===== src/rtl/muxn_scan_pkg.sv =====
// Shared constants for the scanning N-to-1 multiplexer: mode encodings and a
// parameter legality helper used at elaboration.
package muxn_scan_pkg;

    localparam logic MODE_MANUAL = 1'b0;
    localparam logic MODE_SCAN   = 1'b1;

    // Dwell must be at least 2 cycles and DWELL-1 must fit in the counter.
    function automatic bit dwell_legal(input int unsigned dwell, input int unsigned cnt_w);
        return (dwell >= 2) && (dwell <= 65535) && ((64'(dwell) - 1) < (64'(1) << cnt_w));
    endfunction

endpackage


===== src/rtl/muxn_scan_sel.sv =====
// Combinational channel slicer: picks channel i_sel out of the packed bus i_x.
module muxn_scan_sel
    import muxn_scan_pkg::*;
#(
    parameter int WIDTH = 8,
    parameter int SEL_W = 2
) (
    input  logic [(2**SEL_W)*WIDTH-1:0] i_x,
    input  logic [SEL_W-1:0]            i_sel,
    output logic [WIDTH-1:0]            o_y
);

    assign o_y = i_x[i_sel*WIDTH +: WIDTH];

endmodule


===== src/rtl/muxn_scan.sv =====
// Registered N-to-1 multiplexer with manual (strobed) or round-robin scan
// selection; y_valid drops for one cycle whenever the select moves.
module muxn_scan
    import muxn_scan_pkg::*;
#(
    parameter int WIDTH = 8,
    parameter int SEL_W = 2,
    parameter int DWELL = 4,
    parameter int CNT_W = 16
) (
    input  logic                        clk,
    input  logic                        rst,
    input  logic [(2**SEL_W)*WIDTH-1:0] x,
    input  logic [SEL_W-1:0]            c,
    input  logic                        load,
    input  logic                        mode,
    output logic [WIDTH-1:0]            y,
    output logic                        y_valid,
    output logic [SEL_W-1:0]            ch
);

    localparam logic [CNT_W-1:0] DWELL_LAST = CNT_W'(DWELL - 1);

    generate
        if (!dwell_legal(DWELL, CNT_W)) begin : g_bad_dwell
            $error("muxn_scan: DWELL out of range for CNT_W");
        end
    endgenerate

    logic [SEL_W-1:0] r_sel;
    logic [CNT_W-1:0] r_cnt;
    logic [WIDTH-1:0] r_y;
    logic             r_y_valid;

    logic [SEL_W-1:0] w_nsel;
    logic [CNT_W-1:0] w_ncnt;
    logic [WIDTH-1:0] w_x_sel;
    logic             w_dwell_end;

    muxn_scan_sel #(
        .WIDTH (WIDTH),
        .SEL_W (SEL_W)
    ) u_sel (
        .i_x   (x),
        .i_sel (r_sel),
        .o_y   (w_x_sel)
    );

    assign w_dwell_end = (r_cnt == DWELL_LAST);

    // Scan mode owns the select; a load strobe only matters in manual mode.
    always_comb begin
        w_nsel = r_sel;
        w_ncnt = '0;
        if (mode == MODE_SCAN) begin
            if (w_dwell_end) begin
                w_nsel = r_sel + SEL_W'(1);
            end
            w_ncnt = w_dwell_end ? '0 : r_cnt + CNT_W'(1);
        end else if (load) begin
            w_nsel = c;
        end
    end

    always_ff @(posedge clk) begin
        if (rst) begin
            r_sel     <= '0;
            r_cnt     <= '0;
            r_y       <= '0;
            r_y_valid <= 1'b0;
        end else begin
            r_sel     <= w_nsel;
            r_cnt     <= w_ncnt;
            r_y       <= w_x_sel;
            r_y_valid <= (w_nsel == r_sel);
        end
    end

    assign y       = r_y;
    assign y_valid = r_y_valid;
    assign ch      = r_sel;

endmodule


===== config.mk =====
export PLATFORM = ihp-sg13g2
export DESIGN_NAME = muxn_scan
export DESIGN_NICKNAME = d
export VERILOG_FILES = /design/src/rtl/muxn_scan_pkg.sv /design/src/rtl/muxn_scan_sel.sv /design/src/rtl/muxn_scan.sv
export SDC_FILE = /design/constraint.sdc
export NUM_CORES = 1
export LEC_CHECK = 0
export BUFFER_PORTS_ARGS = -buffer_cell sg13g2_buf_2
export CAP_MARGIN = 20
export CORE_MARGIN = 20
export CORE_UTILIZATION = 35
export CTS_CLUSTER_SIZE = 7
export DETAILED_ROUTE_END_ITERATION = 8
export GPL_TIMING_DRIVEN = 0
export SLEW_MARGIN = 10
export SYNTH_ARGS = -nofsm -noshare
export SYNTH_HDL_FRONTEND = slang
export SYNTH_SLANG_ARGS = --single-unit
export TNS_END_PERCENT = 100

===== constraint.sdc =====
create_clock -name clk -period 1 [get_ports clk]
set_input_delay 0.2 -clock clk [delete_from_list [all_inputs] [get_ports clk]]
set_output_delay 0.2 -clock clk [all_outputs]
set_load 0.05 [all_outputs]

Word-level counts from Yosys, hierarchy flattened

Index checks and enable logic that the tools add are counted.

Register bits after elaboration: 27
Input port bits: 38
Output and inout port bits: 11
Word-level logic and storage cells: 14

Add/sub/neg operators: 2
Equality and inequality tests: 2
Shift operators: 1
Mux-type cells: 3
Bitwise logic cells: 1
Reductions and logical operators: 1

Operator list:

| kind                                                 | number |
|---|---|
| variable part select 32 x 6 -> 8 bit                 | 1 |
| adder 16 x 1 -> 16 bit, second input constant        | 1 |
| equality test 16 x 2 -> 1 bit, second input constant | 1 |
| 2-to-1 mux 2 bit                                     | 3 |
| OR reduction 3 bit                                   | 1 |
| adder 2 x 1 -> 2 bit, second input constant          | 1 |
| equality test 2 bit                                  | 1 |
| inverter 1 bit                                       | 1 |

Logic depth before layout (Yosys ltp)

Gate-level depths: netlist of run 1.

Depth in word-level cells: 4
Gate-level depth with buffers: 7
Mapped depth without buffers: 4

Modules after synthesis

From an unflattened synthesis of run 1, not the netlist that was laid out.

Cell total of the unflattened synthesis: 140
Area, all modules: 2723.4 um^2

Modules (own cells, without submodules):

| module        | instances | cells each | area each (um^2) | sequential area each (um^2) |
|---|---|---|---|---|
| muxn_scan     | 1         | 130        | 2364.1           | 1322.7 |
| muxn_scan_sel | 1         | 10         | 359.3            | 0.0 |

Worst setup path after synthesis of run 1

OpenSTA, ideal clock, no wires.

Kind: register -> register
From: register r_cnt[4]
To: register r_cnt[12]
Setup time: 119 ps
Data arrival time: 978 ps
Data required time: 881 ps
Slack: -98 ps
Cell stages (with the launch flop): 8
Buffers on the path: 3
Period minus slack after synthesis: 1098 ps
Cell sequence: dfrbpq_1 -> or4_1 -> or4_1 -> buf_4 -> o21ai_1 -> buf_4 -> buf_8 -> nor2_1

Longest elaborated chain between the ends: 2
Elaborated cells between the ends (all ways): 3
Classes of those cells: add/sub (1); eq/ne (1); reduce/logical (1)

RTL lines:

| what                                                           | RTL line        | source |
|---|---|---|
| start: declaration                                             | muxn_scan.sv:31 | `logic [CNT_W-1:0] r_cnt;` |
| start signal: assignment                                       | muxn_scan.sv:73 | `r_cnt <= w_ncnt;` |
| branches (longest 2 deep; another with adder 16 x 1 -> 16 bit) | n/a             |  |

Several ways; the timed one is not identified.
A chain may end at the register's enable or synchronous reset.

Worst setup path in the final report of run 1

From: register r_cnt[6]
To: register r_cnt[14]

Same word-level chain as after synthesis.

==> summary.md, run 1 <==
| Metric | Value |
|---|---|
| ANT cells | `0` |
| TritonRoute pass-1 iters | `4` |
| Worst Setup Path Type | `flip-flop to flip-flop` |
| Tap cells | `0` |
| CTS H-Tree Depth | `2` |
| Max-cap viol count | `0` |
| Post-Syn Area | `0.00269 mm2` |
| IO Count | `49` |
| DR DRC count | `0` |
| Vias | `1208` |
| Most numerous cell in the Yosys netlist | `dfrbpq_1` |
| Total of flip-flops plus latches after synthesis | `27` |
| Die Wd | `128 um` |
| Cell Chain, Critical Path | `or4_1 > or4_1 > o21ai_1 > buf_4 > buf_8 > buf_16 > nor2_1` |
| Leakage | `241 nW` |
| RSZ-0062 raised after global routing | `true` |
| Proportion of layout cells with a drive suffix above 1 | `0.384` |
| Max_slew headroom | `0.938` |
| Post-synthesis sequential area ratio | `0.492` |
| Total track usage | `0.0461` |
| Status | `complete, but fails checks` |
| Clk sink count | `27` |
| Clock transition at the registers of the reported paths | `50 ps` |
| Final hold vios | `0` |
| Flop pwr share | `0.665` |
| Crit path buffers/inverters | `3` |
| Worst hold path type | `input port to flip-flop` |
| Grt total ovfl | `0` |
| CP Data Required Time | `1090 ps` |
| FP Rows | `22` |
| Sw Pwr | `0.000404 W` |
| Final nets | `274` |
| Crit-path most repeated cell | `or4_1` |
| Pwr/cell area | `611 mW/mm2` |
| Peak VDD IR | `6900 uV` |
| Mapped Cells | `141` |
| Critical Path AT | `1170 ps` |
| Switching portion of total power | `0.177` |
| Slew @ Worst Pin | `155 ps` |
| Yosys cell types | `27` |
| # hold bufs at CTS | `0` |
| Main flop type after synthesis | `dfrbpq_1` |
| Post-Layout Inst Area | `0.00372 mm2` |
| Critical path capture point type | `flip-flop` |
| Metal4 wire len | `28 um` |
| Final ANT Viol Nets | `0` |
| Pins over their fanout limit | `0` |
| Min Clock Period, post-route | `1080 ps` |
| Largest net degree at the start of global routing | `9` |
| Cell area after placement | `0.00338 mm2` |
| Crit path max fanout | `8` |
| Max Slew Vio Count | `0` |
| Gate power share | `0.140` |
| Main combinational cell family by area after synthesis | `simple AND/OR/NAND/NOR gates` |
| Routed len/inst | `22.4 um` |
| Worst-Skew Late Latency | `200 ps` |
| Yosys top cell area share | `0.492` |
| Area grow syn2layout | `38.6%` |
| Post-Route Skew | `7.60 ps` |
| Initial antenna violation count | `0` |
| Fmax | `926 MHz` |
| Routability cong. | `0.480` |
| Detail Placement HPWL | `4120 um` |
| Routed WL | `5310 um` |
| Core area | `0.00726 mm2` |
| Syn Area/Cell | `19.1 um2` |
| DRT Metal2 WL | `2960 um` |
| Synth area leaders | `dfrbpq_1, mux4_1, xnor2_1` |
| Final setup violation count | `18` |
| Mux share of post-synthesis cell area | `0.113` |
| Crit share post-route | `1.08` |
| Pint | `0.00187 W` |
| CTS Buf Count | `5` |
| Vias in the first global route | `1356` |
| Worst path max stage delay | `200 ps` |
| Failing checks | `negative setup slack` |
| Cell taking the most area after synthesis | `dfrbpq_1` |
| Yosys warns | `1` |
| PortBufs | `48` |
| Worst Setup Slack, final | `-79.5 ps` |
| First-pass GRT wire length | `8320 um` |
| Root buf cell | `buf_4` |
| Clock Power Share | `0.195` |
| Setup Slack @ Placement | `-374 ps` |
| Iter 0 DRT Violations | `53` |
| Simple-Gate Fraction of Synth Area | `0.228` |
| Post-synthesis compound-gate area fraction | `0.0263` |
| CP delay by family, top | `simple AND/OR/NAND/NOR gates` |
| Die Outline Area | `0.0163 mm2` |
| Die Span Y | `128 um` |
| Critical Path Start Type | `flip-flop` |
| Clk buf depth | `2` |
| Post-synthesis xor/xnor area fraction | `0.0918` |
| Starting density of the core | `0.370` |
| Post-synth top cells | `dfrbpq_1, nor2_1, xnor2_1` |
| CTS tree | `built` |
| Vias per cell | `5.10` |
| Metal3 Wirelength | `2320 um` |
| Slowest-stage cell, CP | `or4_1` |
==> cell type report <==
class                           count  area, um2
Multi-Input combinational cell     99       1340
Sequential cell                    27       1340
Clock inverter                      1       5.44
Fill cell                         417       3540
Timing Repair Buffer               63        642
Inverter                            6       32.7
Clock buffer                        7       87.1
Tie cell                           27        196
Buffer                              7       85.3
==> flip-flops by register name, indices dropped and copies added (netlist names) <==
register and cells:
y 8, y_valid 1, ch 2, r_cnt 16
==> layout by cell type, fill, tap and decap left out <==
cell	netlist	routed
buf_2	1	53
tiehi	1	27
dfrbpq_1	27	19
xnor2_1	13	13
nor2_1	19	12
buf_1	4	10
buf_4	2	10
mux4_1	8	8
and2_1	8	8
dfrbpq_2	0	8
inv_1	6	7
nor4_2	0	7
nor2_2	0	7
nand2_1	7	6
nand3_1	6	6
nor3_1	6	6
o21ai_1	4	4
nand4_1	4	4
xor2_1	4	4
or4_1	3	3
nor2b_1	3	3
buf_8	1	3
nand2_2	0	1
and4_1	1	1
nand2b_1	1	1
a22oi_1	1	1
and3_1	1	1
or3_2	1	1
a21oi_1	1	1
a221oi_1	1	1
buf_16	0	1
==> cells by family (layout without fill, tap and decap cells) <==
family	after synthesis	in the layout
multiplexers	8	8
flip-flops	27	27
AO/OA/AOI/OAI	7	7
buffers and inverters	14	84
other	1	27
AND/OR/NAND/NOR	67	67
XOR/XNOR	17	17
==> path summary, 6_finish.rpt <==
| path | start | to | slack, ps | depth (start not counted) |
|---|---|---|---|---|
| max | r_cnt[6]$_SDFF_PP0_ | r_cnt[14]$_SDFF_PP0_ | -80 | 7 |
| min | rst | y_valid$_SDFF_PP0_ | 180 | 2 |
| max reg2reg | r_cnt[6]$_SDFF_PP0_ | r_cnt[14]$_SDFF_PP0_ | -80 | 7 |
| min reg2reg | r_cnt[0]$_SDFF_PP0_ | r_cnt[0]$_SDFF_PP0_ | 290 | 1 |
==> stage by stage <==
stage	hold slack (ps)	total power (W)	util	std cells	TNS [ps]
after CTS	170	0.00229	0.494	234	-3170
after floorplan	256	0.00173	-	167	-688
final	181	0.00228	0.513	237	-1020
after detailed placement	316	0.00184	0.465	221	-5230
after global placement	314	0.00183	0.459	215	-2100
after global routing	177	0.00237	0.513	237	-2000
==> power groups by stage <==
stage	Sequential (W)	Clock [W]	Combinational (W)
final	0.00152	0.000443	0.000319
after global routing	0.00152	0.000507	0.000345
after CTS	0.00151	0.000463	0.000317
after detailed placement	0.00153	0	0.000303
after global placement	0.00153	0	0.000294
after floorplan	0.00160	0	0.000131
==> per-layer routing <==
layer / part of all wire / track usage / up-vias
Metal1: - / - / 692
Metal2: 0.56 / 0.115 / 509
Metal3: 0.44 / 0.0740 / 7
Metal4: 0.0053 / 0 / 0
Metal5: 0 / 0 / -
==> what timing repair did <==
| item | CTS | global route |
|---|---|---|
| gates resized for setup | 16 | 22 |
| setup buffers | 5 | 4 |
| pin swaps | 9 | 9 |
| endpoints found under the setup margin | 25 | 26 |
| cloned | 0 | 0 |
Note: power is estimated with default switching activity, not from simulation.
==> inputs of run 2 (changes only) <==
--- a/config.mk
+++ b/config.mk
@@ -7,11 +7,14 @@
 export LEC_CHECK = 0
 export BUFFER_PORTS_ARGS = -buffer_cell sg13g2_buf_2
 export CAP_MARGIN = 20
+export CELL_PAD_IN_SITES_DETAIL_PLACEMENT = 1
+export CELL_PAD_IN_SITES_GLOBAL_PLACEMENT = 2
 export CORE_MARGIN = 20
 export CORE_UTILIZATION = 35
 export CTS_CLUSTER_SIZE = 7
 export DETAILED_ROUTE_END_ITERATION = 8
 export GPL_TIMING_DRIVEN = 0
+export PLACE_DENSITY_LB_ADDON = 0.1
 export SLEW_MARGIN = 10
 export SYNTH_ARGS = -nofsm -noshare
 export SYNTH_HDL_FRONTEND = slang
==> constraint.sdc (replaced) <==
create_clock -name clk -period 1.3 [get_ports clk]
set_input_delay 0.26 -clock clk [delete_from_list [all_inputs] [get_ports clk]]
set_output_delay 0.26 -clock clk [all_outputs]
set_load 0.05 [all_outputs]
==> summary.md, run 2 (synthesis gave the netlist of run 1 again) <==
| Metric | Value |
|---|---|
| Status | `finished clean (was complete, but fails checks)` |
| Reg2Reg Depth | `8 (was 7)` |
| Worst R2R Start | `r_cnt[4]$_SDFF_PP0_ (was r_cnt[6]$_SDFF_PP0_)` |
| Root buf cell | `buf_4 (unchanged)` |
| Iter 0 DRT Violations | `69 (was 53)` |
| Post-Route Skew | `6.30 ps (was 7.60 ps)` |
| Final ANT Viol Nets | `0 (unchanged)` |
| Final non-filler cell total | `231 (was 237)` |
| Starting density of the core | `0.370 (unchanged)` |
| Most common cell after layout, fill and taps aside | `buf_2 (unchanged)` |
| Peak VDD IR | `2560 uV (was 6900 uV)` |
| Routed WL | `5780 um (was 5310 um)` |
| ANT cells | `0 (unchanged)` |
| Area grow syn2layout | `29.4% (was 38.6%)` |
| Cell area after placement | `0.00335 mm2 (was 0.00338 mm2)` |
| RSZ-0062 raised after global routing | `true (unchanged)` |
| CTS H-Tree Depth | `2 (unchanged)` |
| Pwr/cell area | `495 mW/mm2 (was 611 mW/mm2)` |
| Final setup violation count | `0 (was 18)` |
| Worst-Skew Late Latency | `200 ps (about the same)` |
| Worst Setup Path Type | `flip-flop to flip-flop (unchanged)` |
| PortBufs | `48 (unchanged)` |
| Critical path capture point type | `flip-flop (unchanged)` |
| Critical Path Start Type | `flip-flop (unchanged)` |
| Core area | `0.00726 mm2 (unchanged)` |
| FILL cells | `523 (was 417)` |
| Slew @ Worst Pin | `344 ps (was 155 ps)` |
| TritonRoute pass-1 iters | `4 (unchanged)` |
| Routed len/inst | `25.0 um (was 22.4 um)` |
| Max_slew headroom | `0.863 (was 0.938)` |
| Metal3 Wirelength | `2120 um (was 2320 um)` |
| Grt total ovfl | `0 (unchanged)` |
| Detail Placement HPWL | `4760 um (was 4120 um)` |
| # hold bufs at CTS | `0 (unchanged)` |
| Largest net degree at the start of global routing | `9 (unchanged)` |
| Top sig layer | `Metal5 (was Metal4)` |
| Max-cap viol count | `0 (unchanged)` |
| CTS tree | `built (unchanged)` |
| Crit path max fanout | `8 (unchanged)` |
| Tap cells | `0 (unchanged)` |
| Biggest register | `r_cnt (unchanged)` |
| IO Count | `49 (unchanged)` |
| Max Slew Vio Count | `0 (unchanged)` |
| Leakage | `227 nW (was 241 nW)` |
| Clk buf depth | `2 (unchanged)` |
| Max reg flops | `16 (unchanged)` |
| Min Clock Period, post-route | `1220 ps (was 1080 ps)` |
| DRT Metal2 WL | `3530 um (was 2960 um)` |
| Routability cong. | `0.479 (was 0.480)` |
| CTS Buf Count | `5 (unchanged)` |
| Die Span Y | `128 um (unchanged)` |
| Die Wd | `128 um (unchanged)` |
| First-pass GRT wire length | `8860 um (was 8320 um)` |
| Final nets | `270 (was 274)` |
| Commonest non-fill, non-tap cells in the layout | `buf_2, tiehi, dfrbpq_1 (unchanged)` |
| Proportion of layout cells with a drive suffix above 1 | `0.273 (was 0.384)` |
| Worst hold path type | `input port to flip-flop (unchanged)` |
| Crit share post-route | `0.936 (was 1.08)` |
| DR DRC count | `0 (unchanged)` |
| Total power draw | `0.00172 W (was 0.00228 W)` |
| Vias per cell | `5.43 (was 5.10)` |
| Fmax | `821 MHz (was 926 MHz)` |
| # placed instances | `221 (unchanged)` |
| R2r setup slk | `80 ps (was -80 ps)` |
| Pins over their fanout limit | `0 (unchanged)` |
| Die Outline Area | `0.0163 mm2 (unchanged)` |
| Critical Path AT | `1300 ps (was 1170 ps)` |
| CP Data Required Time | `1390 ps (was 1090 ps)` |
| Vias in the first global route | `1374 (was 1356)` |
| FP Rows | `22 (unchanged)` |
| Clk sink count | `27 (unchanged)` |
| Post-Layout Inst Area | `0.00348 mm2 (was 0.00372 mm2)` |
| WHS Path Cells | `2 (unchanged)` |
| Final hold vios | `0 (unchanged)` |
| Critical path origin | `r_cnt[4]$_SDFF_PP0_ (was r_cnt[6]$_SDFF_PP0_)` |
| Vias | `1255 (was 1208)` |
| Total track usage | `0.0499 (was 0.0461)` |
| Metal4 wire len | `118 um (was 28 um)` |
| Clock transition at the registers of the reported paths | `50 ps (about the same)` |
| HP Start | `rst (unchanged)` |
| Initial antenna violation count | `0 (unchanged)` |
-- run 2: changes by cell type in the layout (fill, tap and decap cells not counted), sizes merged --
cell | before | now
buf | 77 | 71
-- run 2: final timing paths --
check,endpoint
setup / recovery,r_cnt[8]$_SDFF_PP0_
hold / removal,y_valid$_SDFF_PP0_
setup reg to reg,r_cnt[8]$_SDFF_PP0_
hold reg to reg,r_cnt[0]$_SDFF_PP0_
-- run 2: layout make-up --
class | instances | area (um2) | area share
tie | 27 | 196 | 0.0563
sequential | 27 | 1330 | 0.382
timing repair buffer | 58 | 515 | 0.148
inverter | 6 | 32.7 | 0.00939
buffer | 8 | 90.7 | 0.0261
clock inverter | 1 | 5.44 | 0.00156
multi-input combinational | 99 | 1240 | 0.356
clock buffer | 5 | 72.6 | 0.0209
-- run 2: report_power, final --
group          switching, W  internal, W
clock              0.000179     0.000145
combinational      0.000121     0.000111
sequential       0.00000782      0.00116
total              0.000308      0.00141
-- run 2: what timing repair did --
item                                   4_1_cts  5_1_grt
endpoints found under the hold margin        0        0
setup buffers                                1        3
pin swaps                                    0        1
resized for setup                            2        4
setup endpoints to repair                    8       14
-- run 2: routing by layer --
| metal | vias to the layer above | global-route usage |
|---|---|---|
| Metal5 | - | 0 |
| Metal4 | 2 | 0 |
| Metal3 | 18 | 0.0722 |
| Metal2 | 555 | 0.136 |
| Metal1 | 680 | - |
-- run 2: worst max-delay path: stages (launching register included) --
cell and delay, ps:
dfrbpq_2 200, or4_1 210, or4_1 170, buf_4 90, o21ai_1 90, buf_4 120, buf_8 70, buf_4 100
nor2_1 40
-- run 2: stage by stage --
stage               setup slack [ps]  utilization  TNS [ps]  hold slack, ps
floorplan                        202            -         0             292
finish                          82.6        0.479         0             245
global route                   -43.3        0.479      -480             237
CTS                             11.9        0.474         0             234
global placement                 115        0.456         0             314
detailed placement             -87.7        0.462      -658             319
==> inputs of run 3 (changes only) <==
--- a/config.mk
+++ b/config.mk
@@ -11,8 +11,10 @@
 export CELL_PAD_IN_SITES_GLOBAL_PLACEMENT = 2
 export CORE_MARGIN = 20
 export CORE_UTILIZATION = 35
+export CTS_BUF_LIST = sg13g2_buf_2
 export CTS_CLUSTER_SIZE = 7
 export DETAILED_ROUTE_END_ITERATION = 8
+export GPL_ROUTABILITY_DRIVEN = 0
 export GPL_TIMING_DRIVEN = 0
 export PLACE_DENSITY_LB_ADDON = 0.1
 export SLEW_MARGIN = 10
==> summary.md, run 3 (synthesis gave the netlist of run 1 again) <==
| Metric | Value |
|---|---|
| Clock transition at the registers of the reported paths | `80 ps (was 50 ps)` |
| Min Clock Period, post-route | `1210 ps (was 1220 ps)` |
| Reg2Reg Depth | `8 (unchanged)` |
| Most common cell after layout, fill and taps aside | `buf_2 (unchanged)` |
| Critical Path AT | `1300 ps (about the same)` |
| R2r setup slk | `90 ps (was 80 ps)` |
| Final ANT Viol Nets | `0 (unchanged)` |
| Clk sink count | `27 (unchanged)` |
| Max_slew headroom | `0.862 (was 0.863)` |
| Reg-to-Reg End | `r_cnt[14]$_SDFF_PP0_ (was r_cnt[8]$_SDFF_PP0_)` |
| Area grow syn2layout | `30.8% (was 29.4%)` |
| Root buf cell | `buf_2 (was buf_4)` |
| Worst hold path type | `input port to flip-flop (unchanged)` |
| CTS H-Tree Depth | `2 (unchanged)` |
| Grt total ovfl | `0 (unchanged)` |
| Detail Placement HPWL | `4760 um (unchanged)` |
| Routed len/inst | `24.8 um (was 25.0 um)` |
| Worst Setup Slack, final | `91.0 ps (was 82.6 ps)` |
| Tap cells | `0 (unchanged)` |
| Largest net degree at the start of global routing | `9 (unchanged)` |
| Crit path max fanout | `8 (unchanged)` |
| CTS Buf Count | `5 (unchanged)` |
| Total track usage | `0.0499 (unchanged)` |
| Cell area after placement | `0.00335 mm2 (unchanged)` |
| Status | `finished clean (unchanged)` |
| Iter 0 DRT Violations | `61 (was 69)` |
| # hold bufs at CTS | `0 (unchanged)` |
| Commonest non-fill, non-tap cells in the layout | `buf_2, tiehi, dfrbpq_1 (unchanged)` |
| Leakage | `225 nW (was 227 nW)` |
| Slew @ Worst Pin | `346 ps (was 344 ps)` |
| First-pass GRT wire length | `8850 um (was 8860 um)` |
| Initial antenna violation count | `0 (unchanged)` |
| Max Slew Vio Count | `0 (unchanged)` |
| Post-Route Skew | `11.4 ps (was 6.30 ps)` |
| Final setup violation count | `0 (unchanged)` |
| Pwr/cell area | `469 mW/mm2 (was 495 mW/mm2)` |
| Vias in the first global route | `1375 (was 1374)` |
| Vias per cell | `5.31 (was 5.43)` |
| Crit share post-route | `0.930 (was 0.936)` |
| Setup Slack @ Placement | `-87.7 ps (unchanged)` |
| Vias | `1242 (was 1255)` |
| Worst Setup Path Type | `flip-flop to flip-flop (unchanged)` |
| Critical path origin | `r_cnt[5]$_SDFF_PP0_ (was r_cnt[4]$_SDFF_PP0_)` |
| Final nets | `273 (was 270)` |
| Worst-Skew Late Latency | `210 ps (was 200 ps)` |
| DR DRC count | `0 (unchanged)` |
| Core area | `0.00726 mm2 (unchanged)` |
| Die Span Y | `128 um (unchanged)` |
| Max reg flops | `16 (unchanged)` |
| Routed WL | `5810 um (was 5780 um)` |
| Max-cap viol count | `0 (unchanged)` |
| Proportion of layout cells with a drive suffix above 1 | `0.274 (was 0.273)` |
| Fmax | `827 MHz (was 821 MHz)` |
| TritonRoute pass-1 iters | `4 (unchanged)` |
| CP Data Required Time | `1390 ps (about the same)` |
| Final hold vios | `0 (unchanged)` |
| Post-Layout Inst Area | `0.00351 mm2 (was 0.00348 mm2)` |
| Worst R2R Start | `r_cnt[5]$_SDFF_PP0_ (was r_cnt[4]$_SDFF_PP0_)` |
| Final core occ | `0.484 (was 0.479)` |
| Clk buf depth | `2 (unchanged)` |
| Critical path capture point type | `flip-flop (unchanged)` |
| ANT cells | `0 (unchanged)` |
| Biggest register | `r_cnt (unchanged)` |
| CTS tree | `built (unchanged)` |
| Total power draw | `0.00165 W (was 0.00172 W)` |
| FP Rows | `22 (unchanged)` |
| Die Outline Area | `0.0163 mm2 (unchanged)` |
| Critical Path Start Type | `flip-flop (unchanged)` |
| Starting density of the core | `0.370 (unchanged)` |
| Crit path to | `r_cnt[14]$_SDFF_PP0_ (was r_cnt[8]$_SDFF_PP0_)` |
| Die Wd | `128 um (unchanged)` |
| Peak VDD IR | `2550 uV (was 2560 uV)` |
| FILL cells | `521 (was 523)` |
| Pins over their fanout limit | `0 (unchanged)` |
| IO Count | `49 (unchanged)` |
| PortBufs | `48 (unchanged)` |
## run 3: layer usage
metal,wire length (um),vias to the layer above,share of wire,GRT usage
Metal5,0,-,0,0
Metal2,3580,549,0.62,0.136
Metal1,-,682,-,-
Metal3,2130,11,0.37,0.0722
Metal4,94,0,0.016,0
## run 3: through the flow
stage          hold slack (ps)  TNS (ps)  cells
2_1_floorplan              292         0    167
3_3_place_gp               314         0    215
3_5_place_dp               319      -658    221
4_1_cts                    207         0    228
5_1_grt                    199     -5.24    234
6_report                   228         0    234
## run 3: power by group
part	switching, W	internal (W)
Clock	0.000174	0.0000802
Combinational	0.000123	0.000116
Sequential	0.00000788	0.00115
Total	0.000304	0.00134
## run 3: critical path: stages, from the launching register on
cell,delay [ps]
dfrbpq_2,210
or4_1,210
or4_1,190
buf_8,90
o21ai_1,90
buf_4,130
buf_8,80
buf_16,70
nor2_1,30
## run 3: worst min-delay path by stage
stage / slack [ps] / end / startpoint / depth (start not counted)
2_1_floorplan: 290 / r_cnt[0]$_SDFF_PP0_ / r_cnt[0]$_SDFF_PP0_ / 1
3_3_place_gp: 310 / r_cnt[0]$_SDFF_PP0_ / r_cnt[0]$_SDFF_PP0_ / 1
3_5_place_dp: 320 / r_cnt[15]$_SDFF_PP0_ / r_cnt[15]$_SDFF_PP0_ / 2
4_1_cts: 210 / y_valid$_SDFF_PP0_ / rst / 2
5_1_grt: 200 / y_valid$_SDFF_PP0_ / rst / 2
6_report: 230 / y_valid$_SDFF_PP0_ / rst / 2
## run 3: repair_timing
item	CTS	global route
gates resized for setup	2	8
pin swaps	0	3
endpoints found under the setup margin	8	14
setup buffers	1	6
## run 3: area by class of cell
class	count	area (um2)	area share
Sequential cell	27	1330	0.378
Multi-Input combinational cell	99	1240	0.352
Timing Repair Buffer	61	570	0.162
Tie cell	27	196	0.0558
Buffer	8	99.8	0.0284
Clock buffer	5	45.4	0.0129
Inverter	6	32.7	0.00929
Clock inverter	1	5.44	0.00155
